This design was run with modified .lib files in place of the original ASAP7 PDK's. Gate delays, capacitances and power were changed (see the excerpt below), so these are not the results of the original ASAP7. The PDK's .lef, .gds and wire RC files are unchanged.

File: config.mk
export PLATFORM = asap7
export DESIGN_NAME = ram64_seq_loader
export DESIGN_NICKNAME = d
export VERILOG_FILES = /design/src/rtl/ram64_seq_loader.sv
export SDC_FILE = /design/constraint.sdc
export NUM_CORES = 1
export LEC_CHECK = 0
export BUFFER_PORTS_ARGS = -buffer_cell BUFx2_ASAP7_75t_R
export CAP_MARGIN = 20
export CORE_MARGIN = 1
export CORE_UTILIZATION = 46
export CORNER = TC
export CTS_BUF_LIST = BUFx8_ASAP7_75t_R
export DETAILED_ROUTE_END_ITERATION = 8
export PLACE_DENSITY = 0.84
export SKIP_LAST_GASP = 1
export SYNTH_ARGS = -nofsm -noshare
export SYNTH_HDL_FRONTEND = slang
export SYNTH_SLANG_ARGS = --single-unit
export TC_NLDM_LIB_FILES = /design/modified/asap7sc7p5t_AO_RVT_TT_nldm_211120.lib /design/modified/asap7sc7p5t_INVBUF_RVT_TT_nldm_220122.lib /design/modified/asap7sc7p5t_OA_RVT_TT_nldm_211120.lib /design/modified/asap7sc7p5t_SIMPLE_RVT_TT_nldm_211120.lib /design/modified/asap7sc7p5t_SEQ_RVT_TT_nldm_220123.lib
File: constraint.sdc
# times in ps, capacitances in fF
create_clock -name clk -period 200 [get_ports clk]
set_input_delay 30 -clock clk [delete_from_list [all_inputs] [get_ports clk]]
set_output_delay 30 -clock clk [all_outputs]
set_load 3 [all_outputs]
File: src/rtl/ram64_seq_loader.sv
// ram64_seq_loader
//   Command-driven sequencer placed directly in front of a RAM64 block. It owns
//   the RAM in/load/address pins and turns block commands into one-word-per-cycle
//   accesses:
//     FILL  (00) : write a constant over [base, base+len)
//     WRITE (01) : write a valid/ready byte stream over [base, base+len)
//     READ  (10) : stream [base, base+len) out with zero read latency
//     11         : reserved, accepted and completed without any RAM access
//   Addresses wrap modulo 2**AW.
//
// Ports
//   clk, reset                 : clock, synchronous active-high reset
//   cmd_valid/cmd_ready        : command handshake (ready only in IDLE)
//   cmd_op/base/len/fill       : command fields (len 0..2**AW)
//   wr_valid/wr_ready/wr_data  : write stream (ready while in WRITE)
//   rd_valid/rd_ready/rd_data  : read stream (valid while in READ)
//   ram_in/ram_load/ram_address: to RAM64
//   ram_out                    : from RAM64
//   busy                       : not IDLE
//   done                       : one-cycle pulse at command completion
module ram64_seq_loader #(
    parameter int WIDTH = 8,
    parameter int AW    = 6
) (
    input  logic             clk,
    input  logic             reset,
    input  logic             cmd_valid,
    output logic             cmd_ready,
    input  logic [1:0]       cmd_op,
    input  logic [AW-1:0]    cmd_base,
    input  logic [AW:0]      cmd_len,
    input  logic [WIDTH-1:0] cmd_fill,
    input  logic             wr_valid,
    input  logic [WIDTH-1:0] wr_data,
    output logic             wr_ready,
    output logic             rd_valid,
    output logic [WIDTH-1:0] rd_data,
    input  logic             rd_ready,
    output logic [WIDTH-1:0] ram_in,
    output logic             ram_load,
    output logic [AW-1:0]    ram_address,
    input  logic [WIDTH-1:0] ram_out,
    output logic             busy,
    output logic             done
);

    localparam int LW = AW + 1;

    localparam logic [1:0] OP_FILL  = 2'b00;
    localparam logic [1:0] OP_WRITE = 2'b01;
    localparam logic [1:0] OP_READ  = 2'b10;

    typedef enum logic [2:0] {
        S_IDLE,
        S_FILL,
        S_WRITE,
        S_READ,
        S_DONE
    } state_t;

    state_t           state;
    logic [AW-1:0]    ptr;
    logic [LW-1:0]    remaining;
    logic [WIDTH-1:0] fill_reg;
    logic             xfer;

    // One word moves per cycle in FILL; WRITE/READ move only on a handshake.
    always_comb begin
        xfer = 1'b0;
        case (state)
            S_FILL:  xfer = 1'b1;
            S_WRITE: xfer = wr_valid;
            S_READ:  xfer = rd_ready;
            default: xfer = 1'b0;
        endcase
    end

    always_ff @(posedge clk) begin
        if (reset) begin
            state     <= S_IDLE;
            ptr       <= '0;
            remaining <= '0;
            fill_reg  <= '0;
        end else begin
            case (state)
                S_IDLE: begin
                    if (cmd_valid) begin
                        ptr       <= cmd_base;
                        remaining <= cmd_len;
                        fill_reg  <= cmd_fill;
                        if (cmd_len == '0 || cmd_op == 2'b11)
                            state <= S_DONE;
                        else if (cmd_op == OP_FILL)
                            state <= S_FILL;
                        else if (cmd_op == OP_WRITE)
                            state <= S_WRITE;
                        else
                            state <= S_READ;
                    end
                end
                S_FILL, S_WRITE, S_READ: begin
                    if (xfer) begin
                        ptr       <= ptr + AW'(1);
                        remaining <= remaining - LW'(1);
                        if (remaining == LW'(1))
                            state <= S_DONE;
                    end
                end
                S_DONE:  state <= S_IDLE;
                default: state <= S_IDLE;
            endcase
        end
    end

    assign cmd_ready   = (state == S_IDLE);
    assign busy        = (state != S_IDLE);
    assign done        = (state == S_DONE);
    assign wr_ready    = (state == S_WRITE);
    assign rd_valid    = (state == S_READ);
    assign rd_data     = ram_out;
    assign ram_address = ptr;

    // Gating with reset stops the in-flight word from landing on the edge
    // that aborts the command, so only words completed before reset remain.
    assign ram_load = !reset && ((state == S_FILL) || (state == S_WRITE && wr_valid));

    always_comb begin
        ram_in = '0;
        case (state)
            S_FILL:  ram_in = fill_reg;
            S_WRITE: ram_in = wr_data;
            default: ram_in = '0;
        endcase
    end

endmodule

File: asap7_excerpts/config.mk
# From asap7/config.mk (excerpt)
# A value set with ?= is a default, which the design's own settings replace.
export DONT_USE_CELLS          = *x1p*_ASAP7* *xp*_ASAP7*
export DONT_USE_CELLS          += SDF* ICG*
export IO_PLACER_H             ?= M4
export IO_PLACER_V             ?= M5
export MIN_ROUTING_LAYER       ?= M2
export MIN_CLK_ROUTING_LAYER   ?= M4
export MAX_ROUTING_LAYER       ?= M7
File: asap7_excerpts/tech.lef
# From asap7/lef/asap7_tech_1x_201209.lef (excerpt)
LAYER M2
  TYPE ROUTING ;
  DIRECTION HORIZONTAL ;
  WIDTH 0.018 ;
  PITCH 0.045 0.036 ;
END M2
LAYER M3
  TYPE ROUTING ;
  DIRECTION VERTICAL ;
  PITCH 0.036 ;
  WIDTH 0.018 ;
END M3
LAYER M4
  TYPE ROUTING ;
  DIRECTION HORIZONTAL ;
  PITCH 0.048 ;
  WIDTH 0.024 ;
END M4
LAYER M5
  TYPE ROUTING ;
  DIRECTION VERTICAL ;
  PITCH 0.048 ;
  WIDTH 0.024 ;
END M5
LAYER M6
  TYPE ROUTING ;
  DIRECTION HORIZONTAL ;
  PITCH 0.064 ;
  WIDTH 0.032 ;
END M6
LAYER M7
  TYPE ROUTING ;
  DIRECTION VERTICAL ;
  PITCH 0.064 ;
  WIDTH 0.032 ;
  TYPE ROUTING ;
  DIRECTION VERTICAL ;
END M7
# From asap7/lef/asap7sc7p5t_28_R_1x_220121a.lef (excerpt)
SITE asap7sc7p5t
  CLASS CORE ;
  SIZE 0.054 BY 0.270 ;
END asap7sc7p5t
File: asap7_excerpts/setRC.tcl
# From asap7/setRC.tcl (excerpt)
# kohm/um and fF/um, for estimates until the routed wires are extracted.
set_layer_rc -layer M2 -resistance 4.62311E-02 -capacitance 1.84542E-01
set_layer_rc -layer M3 -resistance 3.63251E-02 -capacitance 1.53955E-01
set_layer_rc -layer M4 -resistance 2.03083E-02 -capacitance 1.89434E-01
set_layer_rc -layer M5 -resistance 1.93005E-02 -capacitance 1.71593E-01
set_layer_rc -layer M6 -resistance 1.18619E-02 -capacitance 1.76146E-01
set_layer_rc -layer M7 -resistance 1.25311E-02 -capacitance 1.47030E-01
set_wire_rc -signal -resistance 3.23151E-02 -capacitance 1.73323E-01
set_wire_rc -clock -resistance 5.13971E-02 -capacitance 1.44549E-01
File: asap7_excerpts/modified/cells.lib
/* Modified .lib (not the original ASAP7 values) */
/* Excerpt of the modified library that the flow read. It holds, for a selection of cell families,
   the type with the most total area after synthesis of run 1. It also covers part of the worst
   setup path after synthesis of run 1. Delay tables are given for some arcs of that path, cut to
   the rows and columns near its slews and loads. Where several tables fit an arc's edges, the
   slowest sets its delay; tables that set no delay on this path are left out. Further tables are
   examples, with their first few index points only. Units and nominal conditions, the same in each
   file, are given once. Other cells, attributes and tables are omitted. */
/* /design/modified/asap7sc7p5t_AO_RVT_TT_nldm_211120.lib (modified) */
library (asap7sc7p5t_AO_RVT_TT_nldm_211120) {
  delay_model : table_lookup;
  capacitive_load_unit (1,ff);
  leakage_power_unit : "1pW";
  time_unit : "1ps";
  voltage_unit : "1V";
  nom_voltage : 0.7;
  lu_table_template (delay_template_7x7_x1) {
    variable_1 : input_net_transition;
    variable_2 : total_output_net_capacitance;
  }
  power_lut_template (power_template_7x7_x1) {
    variable_1 : input_transition_time;
    variable_2 : total_output_net_capacitance;
  }
  cell (AO211x2_ASAP7_75t_R) {
    area : 0.23328;
    pin (Y) {
      direction : output;
      function : "(A1 * A2) + (B) + (C)";
      timing () {
        related_pin : "B";
        timing_sense : positive_unate;
        timing_type : combinational;
        when : "(A1 * !A2 * !C)";
        cell_rise (delay_template_7x7_x1) {
          index_1 ("5, 10");
          index_2 ("2.88, 5.76, 11.52");
          values ( \
            "26.2322, 32.5067, 44.1307", \
            "27.8958, 34.1694, 45.7938" \
          );
        }
      }
    }
    pin (A1) {
      direction : input;
      capacitance : 1.25747;
    }
    pin (A2) {
      direction : input;
      capacitance : 1.18482;
    }
    pin (B) {
      direction : input;
      capacitance : 1.13999;
    }
    pin (C) {
      direction : input;
      capacitance : 1.19522;
    }
  }
  cell (AO21x1_ASAP7_75t_R) {
    area : 0.08748;
    leakage_power () {
      value : 95.8531;
    }
    pin (Y) {
      direction : output;
      function : "(A1 * A2) + (B)";
      internal_power () {
        related_pin : "B";
        when : "(!A1 * !A2)";
        rise_power (power_template_7x7_x1) {
          index_1 ("5, 10");
          index_2 ("0.72, 1.44");
          values ( \
            "0.105115, 0.109331", \
            "0.100788, 0.104766" \
          );
        }
      }
    }
    pin (A1) {
      direction : input;
      capacitance : 0.772875;
    }
    pin (A2) {
      direction : input;
      capacitance : 0.792328;
    }
    pin (B) {
      direction : input;
      capacitance : 0.793324;
    }
  }
  cell (AO21x2_ASAP7_75t_R) {
    area : 0.10206;
    pin (Y) {
      direction : output;
      function : "(A1 * A2) + (B)";
      timing () {
        related_pin : "B";
        timing_sense : positive_unate;
        timing_type : combinational;
        when : "(!A1 * A2)";
        cell_rise (delay_template_7x7_x1) {
          index_1 ("20, 40");
          index_2 ("1.44, 2.88");
          values ( \
            "20.4858, 23.7211", \
            "25.5144, 28.7221" \
          );
        }
      }
    }
    pin (A1) {
      direction : input;
      capacitance : 0.773311;
    }
    pin (A2) {
      direction : input;
      capacitance : 0.794802;
    }
    pin (B) {
      direction : input;
      capacitance : 0.7957;
    }
  }
}
/* /design/modified/asap7sc7p5t_INVBUF_RVT_TT_nldm_220122.lib (modified) */
library (asap7sc7p5t_INVBUF_RVT_TT_nldm_211120) {
  lu_table_template (delay_template_7x7_x1) {
    variable_1 : input_net_transition;
    variable_2 : total_output_net_capacitance;
  }
  cell (BUFx2_ASAP7_75t_R) {
    area : 0.0729;
    leakage_power () {
      value : 114.598;
    }
    pin (Y) {
      direction : output;
      function : "A";
    }
    pin (A) {
      direction : input;
      capacitance : 0.539622;
    }
  }
  cell (BUFx6f_ASAP7_75t_R) {
    area : 0.1458;
    pin (Y) {
      direction : output;
      function : "A";
      timing () {
        related_pin : "A";
        timing_sense : positive_unate;
        timing_type : combinational;
        cell_rise (delay_template_7x7_x1) {
          index_1 ("20, 40");
          index_2 ("5.76, 11.52, 23.04");
          values ( \
            "16.8205, 20.0436, 26.0776", \
            "20.6649, 23.9234, 29.9876" \
          );
        }
      }
    }
    pin (A) {
      direction : input;
      capacitance : 1.2149;
    }
  }
  cell (INVx1_ASAP7_75t_R) {
    area : 0.04374;
    leakage_power () {
      value : 47.5777;
    }
    pin (Y) {
      direction : output;
      function : "!A";
      timing () {
        related_pin : "A";
        timing_sense : negative_unate;
        timing_type : combinational;
        cell_rise (delay_template_7x7_x1) {
          index_1 ("5, 10, 20");
          index_2 ("0.72, 1.44");
          values ( \
            "5.24943, 7.47935", \
            "6.61151, 8.82808", \
            "8.81083, 11.6041" \
          );
        }
      }
    }
    pin (A) {
      direction : input;
      capacitance : 0.880298;
    }
  }
}
/* /design/modified/asap7sc7p5t_OA_RVT_TT_nldm_211120.lib (modified) */
library (asap7sc7p5t_OA_RVT_TT_nldm_211120) {
  lu_table_template (delay_template_7x7_x1) {
    variable_1 : input_net_transition;
    variable_2 : total_output_net_capacitance;
  }
  power_lut_template (power_template_7x7_x1) {
    variable_1 : input_transition_time;
    variable_2 : total_output_net_capacitance;
  }
  cell (OA211x2_ASAP7_75t_R) {
    area : 0.11664;
    leakage_power () {
      value : 117.25;
    }
    pin (Y) {
      direction : output;
      function : "(A1 * B * C) + (A2 * B * C)";
      internal_power () {
        related_pin : "C";
        when : "(!A1 * A2 * B)";
        rise_power (power_template_7x7_x1) {
          index_1 ("5, 10");
          index_2 ("1.44, 2.88, 5.76");
          values ( \
            "0.350306, 0.361812, 0.376514", \
            "0.346637, 0.358403, 0.374114" \
          );
        }
      }
    }
    pin (A1) {
      direction : input;
      capacitance : 0.497854;
    }
    pin (A2) {
      direction : input;
      capacitance : 0.527246;
    }
    pin (B) {
      direction : input;
      capacitance : 0.401688;
    }
    pin (C) {
      direction : input;
      capacitance : 0.412543;
    }
  }
  cell (OA21x2_ASAP7_75t_R) {
    area : 0.10206;
    pin (Y) {
      direction : output;
      function : "(A1 * B) + (A2 * B)";
      timing () {
        related_pin : "B";
        timing_sense : positive_unate;
        timing_type : combinational;
        when : "(A1 * !A2)";
        cell_rise (delay_template_7x7_x1) {
          index_1 ("10, 20, 40");
          index_2 ("1.44, 2.88, 5.76");
          values ( \
            "22.7142, 26.3534, 32.6825", \
            "24.9801, 28.6135, 34.9311", \
            "29.0022, 32.6798, 39.0527" \
          );
        }
      }
    }
    pin (A1) {
      direction : input;
      capacitance : 0.565778;
    }
    pin (A2) {
      direction : input;
      capacitance : 0.596589;
    }
    pin (B) {
      direction : input;
      capacitance : 0.584107;
    }
  }
}
/* /design/modified/asap7sc7p5t_SIMPLE_RVT_TT_nldm_211120.lib (modified) */
library (asap7sc7p5t_SIMPLE_RVT_TT_nldm_211120) {
  lu_table_template (delay_template_7x7_x1) {
    variable_1 : input_net_transition;
    variable_2 : total_output_net_capacitance;
  }
  cell (AND2x4_ASAP7_75t_R) {
    area : 0.1458;
    pin (Y) {
      direction : output;
      function : "(A * B)";
      timing () {
        related_pin : "A";
        timing_sense : positive_unate;
        timing_type : combinational;
        cell_rise (delay_template_7x7_x1) {
          index_1 ("10, 20");
          index_2 ("2.88, 5.76");
          values ( \
            "24.9351, 29.3633", \
            "27.7237, 32.1345" \
          );
        }
      }
    }
    pin (A) {
      direction : input;
      capacitance : 1.1251;
    }
    pin (B) {
      direction : input;
      capacitance : 1.08506;
    }
  }
  cell (AND3x1_ASAP7_75t_R) {
    area : 0.08748;
    leakage_power () {
      value : 97.7372;
    }
    pin (Y) {
      direction : output;
      function : "(A * B * C)";
    }
    pin (A) {
      direction : input;
      capacitance : 0.648731;
    }
    pin (B) {
      direction : input;
      capacitance : 0.608317;
    }
    pin (C) {
      direction : input;
      capacitance : 0.607519;
    }
  }
  cell (AND5x1_ASAP7_75t_R) {
    area : 0.11664;
    pin (Y) {
      direction : output;
      function : "(A * B * C * D * E)";
      timing () {
        related_pin : "C";
        timing_sense : positive_unate;
        timing_type : combinational;
        cell_rise (delay_template_7x7_x1) {
          index_1 ("10, 20");
          index_2 ("5.76, 11.52");
          values ( \
            "73.9845, 102.939", \
            "76.3722, 105.321" \
          );
        }
      }
    }
    pin (A) {
      direction : input;
      capacitance : 0.566999;
    }
    pin (B) {
      direction : input;
      capacitance : 0.514428;
    }
    pin (C) {
      direction : input;
      capacitance : 0.513407;
    }
    pin (D) {
      direction : input;
      capacitance : 0.51499;
    }
    pin (E) {
      direction : input;
      capacitance : 0.555526;
    }
  }
  cell (NAND2x1_ASAP7_75t_R) {
    area : 0.08748;
    leakage_power () {
      value : 69.339;
    }
    pin (Y) {
      direction : output;
      function : "(!A) + (!B)";
      timing () {
        related_pin : "A";
        timing_sense : negative_unate;
        timing_type : combinational;
        cell_rise (delay_template_7x7_x1) {
          index_1 ("5, 10");
          index_2 ("0.72, 1.44");
          values ( \
            "11.5186, 14.8088", \
            "13.4227, 16.8209" \
          );
        }
      }
    }
    pin (A) {
      direction : input;
      capacitance : 1.15851;
    }
    pin (B) {
      direction : input;
      capacitance : 1.15869;
    }
  }
  cell (NOR2x1_ASAP7_75t_R) {
    area : 0.08748;
    leakage_power () {
      value : 71.3946;
    }
    pin (Y) {
      direction : output;
      function : "(!A * !B)";
      timing () {
        related_pin : "A";
        timing_sense : negative_unate;
        timing_type : combinational;
        cell_rise (delay_template_7x7_x1) {
          index_1 ("5, 10, 20");
          index_2 ("0.72, 1.44");
          values ( \
            "9.49606, 12.3667", \
            "11.0345, 13.9278", \
            "13.4771, 16.6966" \
          );
        }
      }
    }
    pin (A) {
      direction : input;
      capacitance : 1.11151;
    }
    pin (B) {
      direction : input;
      capacitance : 1.12907;
    }
  }
  cell (OR3x1_ASAP7_75t_R) {
    area : 0.08748;
    leakage_power () {
      value : 96.8108;
    }
    pin (Y) {
      direction : output;
      function : "(A) + (B) + (C)";
      timing () {
        related_pin : "A";
        timing_sense : positive_unate;
        timing_type : combinational;
        cell_rise (delay_template_7x7_x1) {
          index_1 ("5, 10");
          index_2 ("0.72, 1.44, 2.88");
          values ( \
            "13.3047, 16.365, 22.1807", \
            "14.9804, 18.0349, 23.8598" \
          );
        }
      }
    }
    pin (A) {
      direction : input;
      capacitance : 0.609254;
    }
    pin (B) {
      direction : input;
      capacitance : 0.569654;
    }
    pin (C) {
      direction : input;
      capacitance : 0.569948;
    }
  }
  cell (XOR2x2_ASAP7_75t_R) {
    area : 0.16038;
    leakage_power () {
      value : 291.94;
    }
    pin (Y) {
      direction : output;
      function : "(A * !B) + (!A * B)";
      timing () {
        related_pin : "A";
        timing_sense : positive_unate;
        timing_type : combinational;
        when : "!B";
        cell_rise (delay_template_7x7_x1) {
          index_1 ("5, 10, 20");
          index_2 ("1.44, 2.88, 5.76");
          values ( \
            "28.6687, 33.5308, 41.8636", \
            "30.17, 35.0287, 43.3614", \
            "32.9537, 37.7898, 46.0934" \
          );
        }
      }
    }
    pin (A) {
      direction : input;
      capacitance : 0.893212;
    }
    pin (B) {
      direction : input;
      capacitance : 0.94287;
    }
  }
}
/* /design/modified/asap7sc7p5t_SEQ_RVT_TT_nldm_220123.lib (modified) */
library (asap7sc7p5t_SEQ_RVT_TT_nldm_220123) {
  lu_table_template (delay_template_7x7) {
    variable_1 : input_net_transition;
    variable_2 : total_output_net_capacitance;
  }
  power_lut_template (passive_power_template_7x1) {
    variable_1 : input_transition_time;
  }
  cell (DFFHQNx1_ASAP7_75t_R) {
    area : 0.2916;
    leakage_power () {
      value : 209.061;
    }
    pin (QN) {
      direction : output;
      function : "IQN";
      timing () {
        related_pin : "CLK";
        timing_sense : non_unate;
        timing_type : rising_edge;
        cell_rise (delay_template_7x7) {
          index_1 ("5, 10");
          index_2 ("0.72, 1.44, 2.88");
          values ( \
            "43.6036, 48.1354, 55.5163", \
            "45.2085, 49.7454, 57.1279" \
          );
        }
      }
    }
    pin (CLK) {
      direction : input;
      capacitance : 0.531704;
      internal_power () {
        when : "(!D * !QN)";
        fall_power (passive_power_template_7x1) {
          index_1 ("5, 10");
          values ( \
            "0.958308, 0.952576" \
          );
        }
      }
    }
    pin (D) {
      direction : input;
      capacitance : 0.625881;
    }
    ff (IQN,IQNN) {
      clocked_on : "CLK";
      next_state : "!D";
    }
  }
}
The following results are with the modified .lib, not the original.
* The excerpt's cells in the synthesized netlist of run 1
** Instances and area
- DFFHQNx1 :: number 24, area 6.998 µm²
- AO21x1 :: number 24, area 2.100 µm²
- OA211x2 :: number 12, area 1.400 µm²
- BUFx2 :: number 16, area 1.166 µm²
- INVx1 :: number 23, area 1.006 µm²
- OA21x2 :: number 7, area 0.714 µm²
- AND3x1 :: number 8, area 0.700 µm²
- NAND2x1 :: number 8, area 0.700 µm²
- OR3x1 :: number 7, area 0.612 µm²
- BUFx6f :: number 4, area 0.583 µm²
- AND2x4 :: number 3, area 0.437 µm²
- NOR2x1 :: number 4, area 0.350 µm²
- AND5x1 :: number 2, area 0.233 µm²
- AO211x2 :: number 1, area 0.233 µm²
- AO21x2 :: number 2, area 0.204 µm²
- XOR2x2 :: number 1, area 0.160 µm²
- other types (14) :: number 47, area 5.774 µm²
- all cells :: number 193, area 23.372 µm²

* Worst setup path after synthesis of run 1, arc by arc
Ideal clock, no wire load.
** Launch
- Kind :: register to register
- Launch clock arrival :: 0.0 ps
** Arc by arc
- DFFHQNx1 :: arc CLK to QN, edges rise to rise, input slew 0.0 ps, fanout 1, load capacitance 1.21 fF, arc delay 45.1 ps, output arrival 45.1 ps
- BUFx6f :: arc A to Y, edges rise to rise, input slew 21.1 ps, fanout 7, load capacitance 7.25 fF, arc delay 17.9 ps, output arrival 63.0 ps
- AND2x4 :: arc A to Y, edges rise to rise, input slew 11.5 ps, fanout 1, load capacitance 1.12 fF, arc delay 22.6 ps, output arrival 85.6 ps
- AO211x2 :: arc B to Y, edges rise to rise, input slew 9.7 ps, fanout 3, load capacitance 3.96 fF, arc delay 30.1 ps, output arrival 115.7 ps
- OA21x2 :: arc B to Y, edges rise to rise, input slew 23.6 ps, fanout 3, load capacitance 2.26 fF, arc delay 27.8 ps, output arrival 143.5 ps
- AND5x1 :: arc C to Y, edges rise to rise, input slew 16.0 ps, fanout 1, load capacitance 0.79 fF, arc delay 50.4 ps, output arrival 193.9 ps
- AO21x2 :: arc B to Y, edges rise to rise, input slew 21.4 ps, fanout 1, load capacitance 0.63 fF, arc delay 19.0 ps, output arrival 213.0 ps
** End of the path
- Data arrival time :: 213.0 ps
- Data required time :: 183.1 ps
- Path slack :: -29.9 ps

The following results are with the modified .lib, not the original.
==> reports/results.tsv, run 1 <==
stage	metric	value	unit
floorplanning	row count	26	
synth	ys flop type	DFFHQNx1	
drt	via count	2206	
placed_design	detailed placement HPWL	445	µm
timing	Max Clk Rate	4040	MHz
critical_path	flop2flop setup slack	-34	ps
floorplanning	Die ar.	83.3	µm²
synth	Syn Area/Cell	0.121	µm²
global_route	largest net degree at the start of global routing	14	
final_layout	commonest non-fill, non-tap cells in the layout	BUFx3 (59), BUFx2 (43), AO21x1 (24), DFFHQNx1 (24), INVx1 (21)	
final_layout	Area Growth Syn to Fin	51.3	%
pwr	Lkg Pwr	30.4	nW
final_layout	Layout Nets	340	
timing	setup ws final	-47.4	ps
clock_network	Max clock buf depth	2	
timing	# setup viols final	37	
critical_path	Worst path slowest cell	DFFHQNx1	
final_layout	commonest non-fill, non-tap cell in the layout	BUFx3	
critical_path	cells along the critical path	BUFx3 > INVx2 > BUFx3 > AND3x4 > AO21x1 > AND2x4 > BUFx6f	
drt	DRC viols	0	
floorplanning	Die X	9.13	µm
clock_network	Skew-Pair Late Insertion Delay	35	ps
drt	vias per inst	6.38	
timing	clock skew	1.99	ps
critical_path	most frequent CP cell	BUFx3	
drt	DR iter-0 viols	59	
worst_hold_path	Hold Path Depth	2	
final_layout	Largest register FFs	8	
clock_network	hold buffer count at cts	0	
synth	Syn Nets	237	
synth	post-synthesis cell area	23.4	µm²
clock_network	CTS tree	done	
timing	Least-Margin Pin Slew	48.6	ps
placed_design	GP Congestion	0.511	
global_route	vias in the first global route	2211	
synth	Mapped Cells	193	
worst_hold_path	min-delay src	cmd_fill[7]	
floorplanning	core box area	49.7	µm²
clock_network	H-tree levels	1	
synth	Yosys warnings	1	
critical_path	FF-to-FF Start	state[0]$_SDFFE_PP0P_	
global_route	global route overflow	0	
worst_hold_path	Worst Hold Class	primary input to flop	
drt	DRT antenna net count	0	
critical_path	critical path endpoint category	output pin	
clock_network	total CTS buffers	3	
final_layout	antenna cells	0	
floorplanning	die height	9.13	µm
critical_path	Worst path max stage delay	50	ps
timing	Final Hold Fails	0	
timing	min Tclk post-route	247	ps
final_layout	post-layout util	71.2	%
synth	asr flop ratio synth	0	%
synth	Yosys reg bits	24	
final_layout	number of fill cells in the layout	237	
outcome	failing checks	setup timing	
critical_path	Worst Path Required	170	ps
critical_path	CP startpoint kind	flop	
timing	Final Cycle Share	124	%
outcome	status	finished, violations left	
worst_hold_path	hold endpoint	fill_reg[7]$_SDFFE_PP0P_	
pwr	Cell Pwr Density	41100	nW/µm²
timing	Max transition margin	84.8	%
drt	first drt pass iteration count	4	
critical_path	worst reg2reg endpoint	ram_address[2]$_SDFFE_PP0P_	
global_route	Total Routing Usage GR	8.99	%
critical_path	crit path kind	flop to output pin	
critical_path	R2R depth	7	
drt	WL per Instance	1.73	µm
floorplanning	Starting Density	47.1	%
critical_path	Worst EP arrival	217	ps
final_layout	share of layout cells above drive strength 1	59.5	%
clock_network	Reg clk slew, reported paths	14	ps
run	max_cap viols	0	
synth	Synth cell types	30	
timing	final hold slack	24.3	ps
clock_network	# clock sinks	24	
synth	post-synthesis sequential area ratio	29.9	%
drt	Total Routed Length	598	µm
timing	RSZ-0062 raised after global routing	true	
timing	Pins Over Slew Limit	0	
floorplanning	I/O pin cnt	72	
critical_path	CP Max Fanout	3	
placed_design	port buffer count	55	
global_route	first-pass GRT wire length	989	µm
pwr	VDD IR-drop max	9.85	mV
clock_network	root buf cell	BUFx8	
## timing repair
action                     in CTS  in global routing
setup buffers                  14                  2
pin swaps                      23                  8
setup endpoints to repair      38                 38
gates cloned                    1                  0
resized for setup              41                  3
## area by class of cell
type	instances	area (µm²)	share of cell area, %
sequential	24	7.00	19.8
timing repair buffer	119	10.8	30.5
inverter	23	1.04	2.93
tap	52	1.52	4.29
multi-input combinational	125	14.5	41.0
clock buffer	3	0.525	1.48
## worst max-delay path, delay by kind of cell (launching register included)
family                 cells  cell delay (ps)
AOI/OAI and AO/OA          1               25
buffers and inverters      4               50
and+or+nand+nor            2               56
DFF                        1               50
## worst max path at each step
stage                                from                   endpoint  slack, ps
CTS                 state[0]$_SDFFE_PP0P_                   ram_load        -45
global route        state[0]$_SDFFE_PP0P_                   ram_load        -51
detailed placement  state[0]$_SDFFE_PP0P_  remaining[1]$_SDFFE_PP0P_        -28
floorplan           state[0]$_SDFFE_PP0P_      state[0]$_SDFFE_PP0P_        -24
finish              state[0]$_SDFFE_PP0P_                   ram_load        -47
global placement    state[0]$_SDFFE_PP0P_  remaining[1]$_SDFFE_PP0P_        -26
## synthesized netlist by cell type (5+ instances only)
cell       n  area, µm²
OR3x1      7      0.612
OA211x2   12       1.40
OA21x2     7      0.714
INVx1     23       1.01
AOI21x1    5      0.583
AO21x1    24       2.10
AND3x1     8      0.700
BUFx2     16       1.17
NAND2x1    8      0.700
AO22x1     8       1.05
AND2x2     7      0.612
DFFHQNx1  24       7.00
## layer usage
metal	part of all wire [%]	vias up	routed length (µm)	global-route usage, %
M6	0	0	0	0.0779
M2	40	1162	241	19.9
M5	2.2	2	13	1.90
M3	49	134	294	19.1
M7	0	-	0	0
M1	-	879	-	-
M4	8.2	29	49	2.25
## power by group
part           internal [mW]  leakage, nW  switching [mW]
Combinational          0.541         24.8           0.392
Sequential             0.385         4.93          0.0334
Clock                 0.0548        0.602          0.0475
Total                  0.980         30.4           0.473
## metrics by stage
step	instances	power (mW)	setup slack [ps]	instance area, µm²	setup TNS [ps]
final	346	1.45	-47.4	35.4	-1103
after global placement	326	1.20	-25.8	31.5	-534
after floorplan	193	0.998	-24.4	23.5	-380
after detailed placement	326	1.20	-27.8	31.5	-606
after global routing	346	1.49	-51.1	35.4	-1324
after CTS	344	1.44	-44.6	35.0	-1039
## cells by family (layout without fill, tap and decap cells)
family | after synthesis | count (layout) | share of synthesized area, %
AND/OR/NAND/NOR | 52 | 52 | 21.7
buffers and inverters | 44 | 145 | 12.2
AO/OA/AOI/OAI | 72 | 72 | 35.5
XOR/XNOR | 1 | 1 | 0.686
flip-flops | 24 | 24 | 29.9
(Power assumes the default switching activity.)
==> run 2, diff against run 1 <==
--- a/config.mk
+++ b/config.mk
@@ -7,10 +7,12 @@
 export LEC_CHECK = 0
 export BUFFER_PORTS_ARGS = -buffer_cell BUFx2_ASAP7_75t_R
 export CAP_MARGIN = 20
+export CORE_ASPECT_RATIO = 1.5
 export CORE_MARGIN = 1
 export CORE_UTILIZATION = 46
 export CORNER = TC
 export CTS_BUF_LIST = BUFx8_ASAP7_75t_R
+export CTS_CLUSTER_DIAMETER = 30
 export DETAILED_ROUTE_END_ITERATION = 8
 export PLACE_DENSITY = 0.84
 export SKIP_LAST_GASP = 1
The following results are with the modified .lib, not the original.
==> reports/results.tsv, run 2 (synthesis gave the netlist of run 1 again) <==
stage	metric	value	unit	change
critical_path	FF-to-FF Start	state[0]$_SDFFE_PP0P_		
critical_path	CP Max Fanout	2		-1
final_layout	Area Growth Syn to Fin	53.9	%	
timing	min Tclk post-route	245	ps	-1.98 ps
outcome	failing checks	setup timing		
critical_path	crit path kind	flop to output pin		
final_layout	Largest register FFs	8		unchanged
global_route	Total Routing Usage GR	9.23	%	+0.24 points
drt	M3 wire length	350	µm	+19%
pwr	Lkg Pwr	30.8	nW	+1.3%
drt	via count	2245		+1.8%
timing	clock skew	2.40	ps	+0.415 ps
pwr	Final Power	1.48	mW	+1.5%
floorplanning	Starting Density	46.8	%	-0.25 points
final_layout	share of layout cells above drive strength 1	60.5	%	+1.0 points
critical_path	CP startpoint	state[0]$_SDFFE_PP0P_		
placed_design	placed cell areas	31.9	µm²	+1.1%
timing	Max Clk Rate	4080	MHz	+0.81%
final_layout	commonest non-fill, non-tap cell in the layout	BUFx3		
critical_path	Worst EP arrival	215	ps	-2 ps
floorplanning	row count	32		+23%
clock_network	CTS tree	done		
floorplanning	core box area	49.9	µm²	+0.53%
pwr	Cell Pwr Density	41000	nW/µm²	-0.24%
drt	DRT antenna net count	0		unchanged
drt	post-route M2 wirelength	206	µm	-15%
floorplanning	I/O pin cnt	72		unchanged
drt	WL per Instance	1.80	µm	+4.4%
final_layout	fin area	36.0	µm²	+1.7%
timing	Least-Margin Pin Slew	47.7	ps	-0.906 ps
timing	Final Hold Fails	0		unchanged
run	max_cap viols	0		unchanged
timing	Final Cycle Share	123	%	-0.99 points
drt	Total Routed Length	646	µm	+8.0%
timing	setup ws final	-45.4	ps	+1.98 ps
timing	Max transition margin	85.1	%	+0.28 points
clock_network	hold buffer count at cts	0		unchanged
drt	first drt pass iteration count	3		-1
clock_network	Skew-Pair Late Insertion Delay	35	ps	about the same
final_layout	footprint of the multi-input gates	14.6	µm²	+0.90%
drt	DR WL M4	65	µm	+33%
pwr	VDD IR-drop max	22.0	mV	+120%
critical_path	Worst Path Required	170	ps	about the same
final_layout	commonest non-fill, non-tap cells in the layout	BUFx3 (56), BUFx2 (43), AO21x1 (24), DFFHQNx1 (24), INVx1 (20)		
final_layout	antenna cells	0		unchanged
drt	Top Metal Used	M5		
final_layout	number of fill cells in the layout	234		-1.3%
timing	Pins Over Slew Limit	0		unchanged
clock_network	# clock sinks	24		unchanged
global_route	largest net degree at the start of global routing	14		unchanged
worst_hold_path	min-delay src	reset		
drt	vias per inst	6.27		-1.6%
outcome	status	finished, violations left		
placed_design	detailed placement HPWL	470	µm	+5.8%
drt	DRC viols	0		unchanged
floorplanning	Die X	7.82	µm	-14%
clock_network	H-tree levels	1		unchanged
clock_network	total CTS buffers	3		unchanged
clock_network	Reg clk slew, reported paths	15	ps	about the same
floorplanning	Die ar.	83.9	µm²	+0.71%
placed_design	GP Congestion	0.530		+3.7%
drt	DR iter-0 viols	29		-51%
final_layout	FF/Latch Area	7.00	µm²	unchanged
clock_network	Max clock buf depth	2		unchanged
placed_design	port buffer count	55		unchanged
clock_network	root buf cell	BUFx8		
global_route	global route overflow	0		unchanged
floorplanning	die height	10.7	µm	+18%
final_layout	Layout Nets	340		unchanged
timing	RSZ-0062 raised after global routing	true		
global_route	vias in the first global route	2180		-1.4%
worst_hold_path	Worst Hold Class	primary input to flop		
global_route	first-pass GRT wire length	977	µm	-1.2%
timing	# setup viols final	38		+2.7%
critical_path	critical path endpoint category	output pin		
critical_path	CP startpoint kind	flop		
run 2: cell count changes in the layout (fill, tap and decap cells not counted):
cell    before  now
AO22x1       1    0
INVx1       21   20
INVx2        2    3
BUFx6f      17   18
BUFx3       59   56
AND3x1       6    5
AO22x2       7    8
BUFx4f       0    2
AND3x4       2    3
run 2: path summary, 6_finish.rpt:
check | endpoint | slack (ps) | depth (start not counted)
setup / recovery | ram_load | -45 | 7
hold / removal | ram_address[2]$_SDFFE_PP0P_ | 8 | 2
setup reg to reg | remaining[1]$_SDFFE_PP0P_ | -38 | 8
hold reg to reg | ram_address[2]$_SDFFE_PP0P_ | 68 | 2
run 2: timing repair:
action                     in CTS  in global routing
cloned                          1                  0
pin swaps                      23                  9
setup endpoints to repair      38                 38
gates resized for setup        49                 11
setup buffers                  15                  5
run 2: layout make-up:
class / instances / area share (%)
multi-input combinational: 125 / 40.7
timing repair buffer: 119 / 30.3
sequential: 24 / 19.5
tap: 64 / 5.19
inverter: 23 / 2.92
clock buffer: 3 / 1.46
run 2: layer usage:
layer	track usage (%)	vias to the layer above
M5	2.70	0
M2	17.0	1208
M4	3.35	32
M6	0	0
M3	21.3	126
M7	0	-
M1	-	879
run 2: worst max-delay path, cell delays in order, from the launching register on:
cell	delay, ps
DFFHQNx1	47
BUFx3	17
INVx2	6
BUFx3	14
AND3x4	34
AO21x1	25
AND2x4	24
BUFx6f	13
run 2: metrics by stage:
step | TNS, ps | utilization, % | setup slack [ps] | hold slack [ps] | cells
floorplan | -380 | - | -24.4 | 45.4 | 193
global placement | -572 | 63.9 | -26.1 | 46.2 | 338
detailed placement | -644 | 63.9 | -29.6 | 47.5 | 338
CTS | -930 | 70.7 | -42.7 | 9.42 | 356
global route | -1253 | 72.1 | -50.2 | 8.31 | 358
finish | -1088 | 72.1 | -45.4 | 7.85 | 358
run 2: report_power, final:
group | internal [mW] | leakage, nW | total, mW | switching [mW]
Combinational | 0.552 | 25.2 | 0.954 | 0.402
Clock | 0.0548 | 0.602 | 0.103 | 0.0481
Sequential | 0.384 | 4.93 | 0.418 | 0.0339
==> run 3, diff against run 2 <==
--- a/config.mk
+++ b/config.mk
@@ -14,8 +14,8 @@
 export CTS_BUF_LIST = BUFx8_ASAP7_75t_R
 export CTS_CLUSTER_DIAMETER = 30
 export DETAILED_ROUTE_END_ITERATION = 8
+export HOLD_SLACK_MARGIN = 5.0
 export PLACE_DENSITY = 0.84
-export SKIP_LAST_GASP = 1
 export SYNTH_ARGS = -nofsm -noshare
 export SYNTH_HDL_FRONTEND = slang
 export SYNTH_SLANG_ARGS = --single-unit
The following results are with the modified .lib, not the original.
==> reports/results.tsv, run 3 (synthesis gave the netlist of run 1 again) <==
stage	metric	value	unit	change
outcome	status	finished, violations left		
outcome	failing checks	setup timing		
timing	Final Cycle Share	122	%	-0.32 points
final_layout	Layout Nets	340		unchanged
floorplanning	core box area	49.9	µm²	unchanged
critical_path	most frequent CP cell	BUFx3		
clock_network	H-tree levels	1		unchanged
clock_network	root buf cell	BUFx8		
final_layout	commonest non-fill, non-tap cell in the layout	BUFx3		
floorplanning	Starting Density	46.8	%	unchanged
floorplanning	die height	10.7	µm	unchanged
critical_path	R2R depth	8		unchanged
worst_hold_path	Hold Path Depth	2		unchanged
clock_network	total CTS buffers	3		unchanged
critical_path	CP startpoint kind	flop		
timing	clock skew	1.98	ps	-0.421 ps
drt	first drt pass iteration count	2		-1
drt	DRC viols	0		unchanged
timing	Max Clk Rate	4090	MHz	+0.26%
timing	# setup viols final	38		unchanged
global_route	Total Routing Usage GR	9.23	%	unchanged
final_layout	share of layout cells above drive strength 1	59.9	%	-0.68 points
placed_design	pre-CTS WS	-29.6	ps	unchanged
critical_path	Worst path max stage delay	47	ps	about the same
floorplanning	Die X	7.82	µm	unchanged
timing	RSZ-0062 raised after global routing	true		
timing	Max transition margin	85.7	%	+0.56 points
floorplanning	row count	32		unchanged
timing	Final Hold Fails	0		unchanged
clock_network	CTS tree	done		
drt	vias per inst	6.27		about the same
final_layout	commonest non-fill, non-tap cells in the layout	BUFx3 (56), BUFx2 (43), AO21x1 (24), DFFHQNx1 (24)		
placed_design	port buffer count	55		unchanged
worst_hold_path	min-delay src	reset		
placed_design	detailed placement HPWL	470	µm	unchanged
worst_hold_path	Worst Hold Class	primary input to flop		
critical_path	flop2flop setup slack	-38	ps	about the same
placed_design	placed insts	338		unchanged
critical_path	critical path endpoint category	output pin		
critical_path	CP startpoint	state[0]$_SDFFE_PP0P_		
global_route	vias in the first global route	2180		unchanged
timing	setup ws final	-44.7	ps	+0.641 ps
final_layout	Largest register FFs	8		unchanged
floorplanning	Die ar.	83.9	µm²	unchanged
drt	Total Routed Length	632	µm	-2.2%
clock_network	hold buffer count at cts	0		unchanged
floorplanning	I/O pin cnt	72		unchanged
timing	Pins Over Slew Limit	0		unchanged
final_layout	final std cells w/o fill	358		unchanged
timing	min Tclk post-route	245	ps	-0.641 ps
pwr	Cell Pwr Density	40900	nW/µm²	-0.15%
worst_hold_path	hold endpoint	ram_address[2]$_SDFFE_PP0P_		
clock_network	# clock sinks	24		unchanged
pwr	Lkg Pwr	30.8	nW	+0.23%
drt	WL per Instance	1.77	µm	-2.2%
global_route	largest net degree at the start of global routing	14		unchanged
clock_network	Skew-Pair Late Insertion Delay	35	ps	about the same
final_layout	Area Growth Syn to Fin	54.0	%	about the same
final_layout	antenna cells	0		unchanged
timing	Least-Margin Pin Slew	45.9	ps	-1.79 ps
critical_path	CP Max Fanout	2		unchanged
pwr	VDD IR-drop max	22.0	mV	-0.20%
clock_network	Reg clk slew, reported paths	14	ps	about the same
critical_path	Worst EP arrival	215	ps	about the same
global_route	global route overflow	0		unchanged
drt	DRT antenna net count	0		unchanged
timing	final hold slack	8.42	ps	+0.568 ps
critical_path	cells along the critical path	BUFx3 > INVx2 > BUFx3 > AND3x4 > AO21x1 > AND2x4 > BUFx6f		
drt	DR iter-0 viols	36		+24%
clock_network	Max clock buf depth	2		unchanged
critical_path	FF-to-FF Start	state[0]$_SDFFE_PP0P_		
critical_path	Worst Path Required	170	ps	about the same
run	max_cap viols	0		unchanged
placed_design	GP Congestion	0.530		unchanged
drt	via count	2246		+0.045%
critical_path	worst reg2reg endpoint	remaining[1]$_SDFFE_PP0P_		
critical_path	Worst path slowest cell	DFFHQNx1		
critical_path	crit path kind	flop to output pin		
global_route	first-pass GRT wire length	977	µm	unchanged
final_layout	number of fill cells in the layout	235		+0.43%
==> run 3: metrics by stage <==
| stage | setup TNS, ps | power, mW | utilization (%) | cell area, µm² |
|---|---|---|---|---|
| floorplan | -380 | 0.998 | - | 23.5 |
| global placement | -572 | 1.20 | 63.9 | 31.9 |
| detailed placement | -644 | 1.21 | 63.9 | 31.9 |
| CTS | -929 | 1.45 | 70.8 | 35.3 |
| global route | -1259 | 1.51 | 72.1 | 36.0 |
| finish | -1090 | 1.47 | 72.1 | 36.0 |
==> run 3: final cells by class <==
cell class / instances / area, µm² / area share, %
timing repair buffer: 119 / 10.9 / 30.4
multi-input combinational: 125 / 14.6 / 40.6
sequential: 24 / 7.00 / 19.4
inverter: 23 / 1.05 / 2.92
tap: 64 / 1.87 / 5.18
clock buffer: 3 / 0.525 / 1.46
==> run 3: worst max path at each step <==
stage / endpoint / slack [ps] / depth (start not counted)
final: ram_load / -45 / 7
after global routing: ram_load / -50 / 7
after CTS: ram_load / -43 / 7
after detailed placement: state[1]$_SDFFE_PP0P_ / -30 / 6
after floorplan: state[0]$_SDFFE_PP0P_ / -24 / 6
after global placement: state[0]$_SDFFE_PP0P_ / -26 / 6
==> run 3: timing repair <==
item,in CTS,in global routing
setup buffers,15,5
endpoints found under the hold margin,0,0
setup endpoints to repair,38,38
gates cloned,1,0
pin swaps,23,7
gates resized for setup,50,9
==> run 3: power by group <==
part,total (mW),internal (mW),switching [mW]
logic,0.955,0.553,0.401
registers,0.418,0.385,0.0336
clock network,0.101,0.0547,0.0465
total,1.47,0.993,0.481
==> run 3: worst max-delay path, delay by kind of cell, from the launching register on <==
family	cells	cell delay, ps
AND/OR/NAND/NOR	2	58
buffers and inverters	4	50
flip-flops	1	47
AO/OA/AOI/OAI	1	25
==> run 3: layer usage <==
metal / global-route usage, % / part of all wire [%] / wire length (µm) / vias up
M1: - / - / - / 879
M2: 17.0 / 32 / 204 / 1205
M3: 21.3 / 54 / 342 / 130
M4: 3.35 / 9.8 / 62 / 32
M5: 2.70 / 3.5 / 22 / 0
M6: 0 / 0 / 0 / 0
M7: 0 / 0 / 0 / -
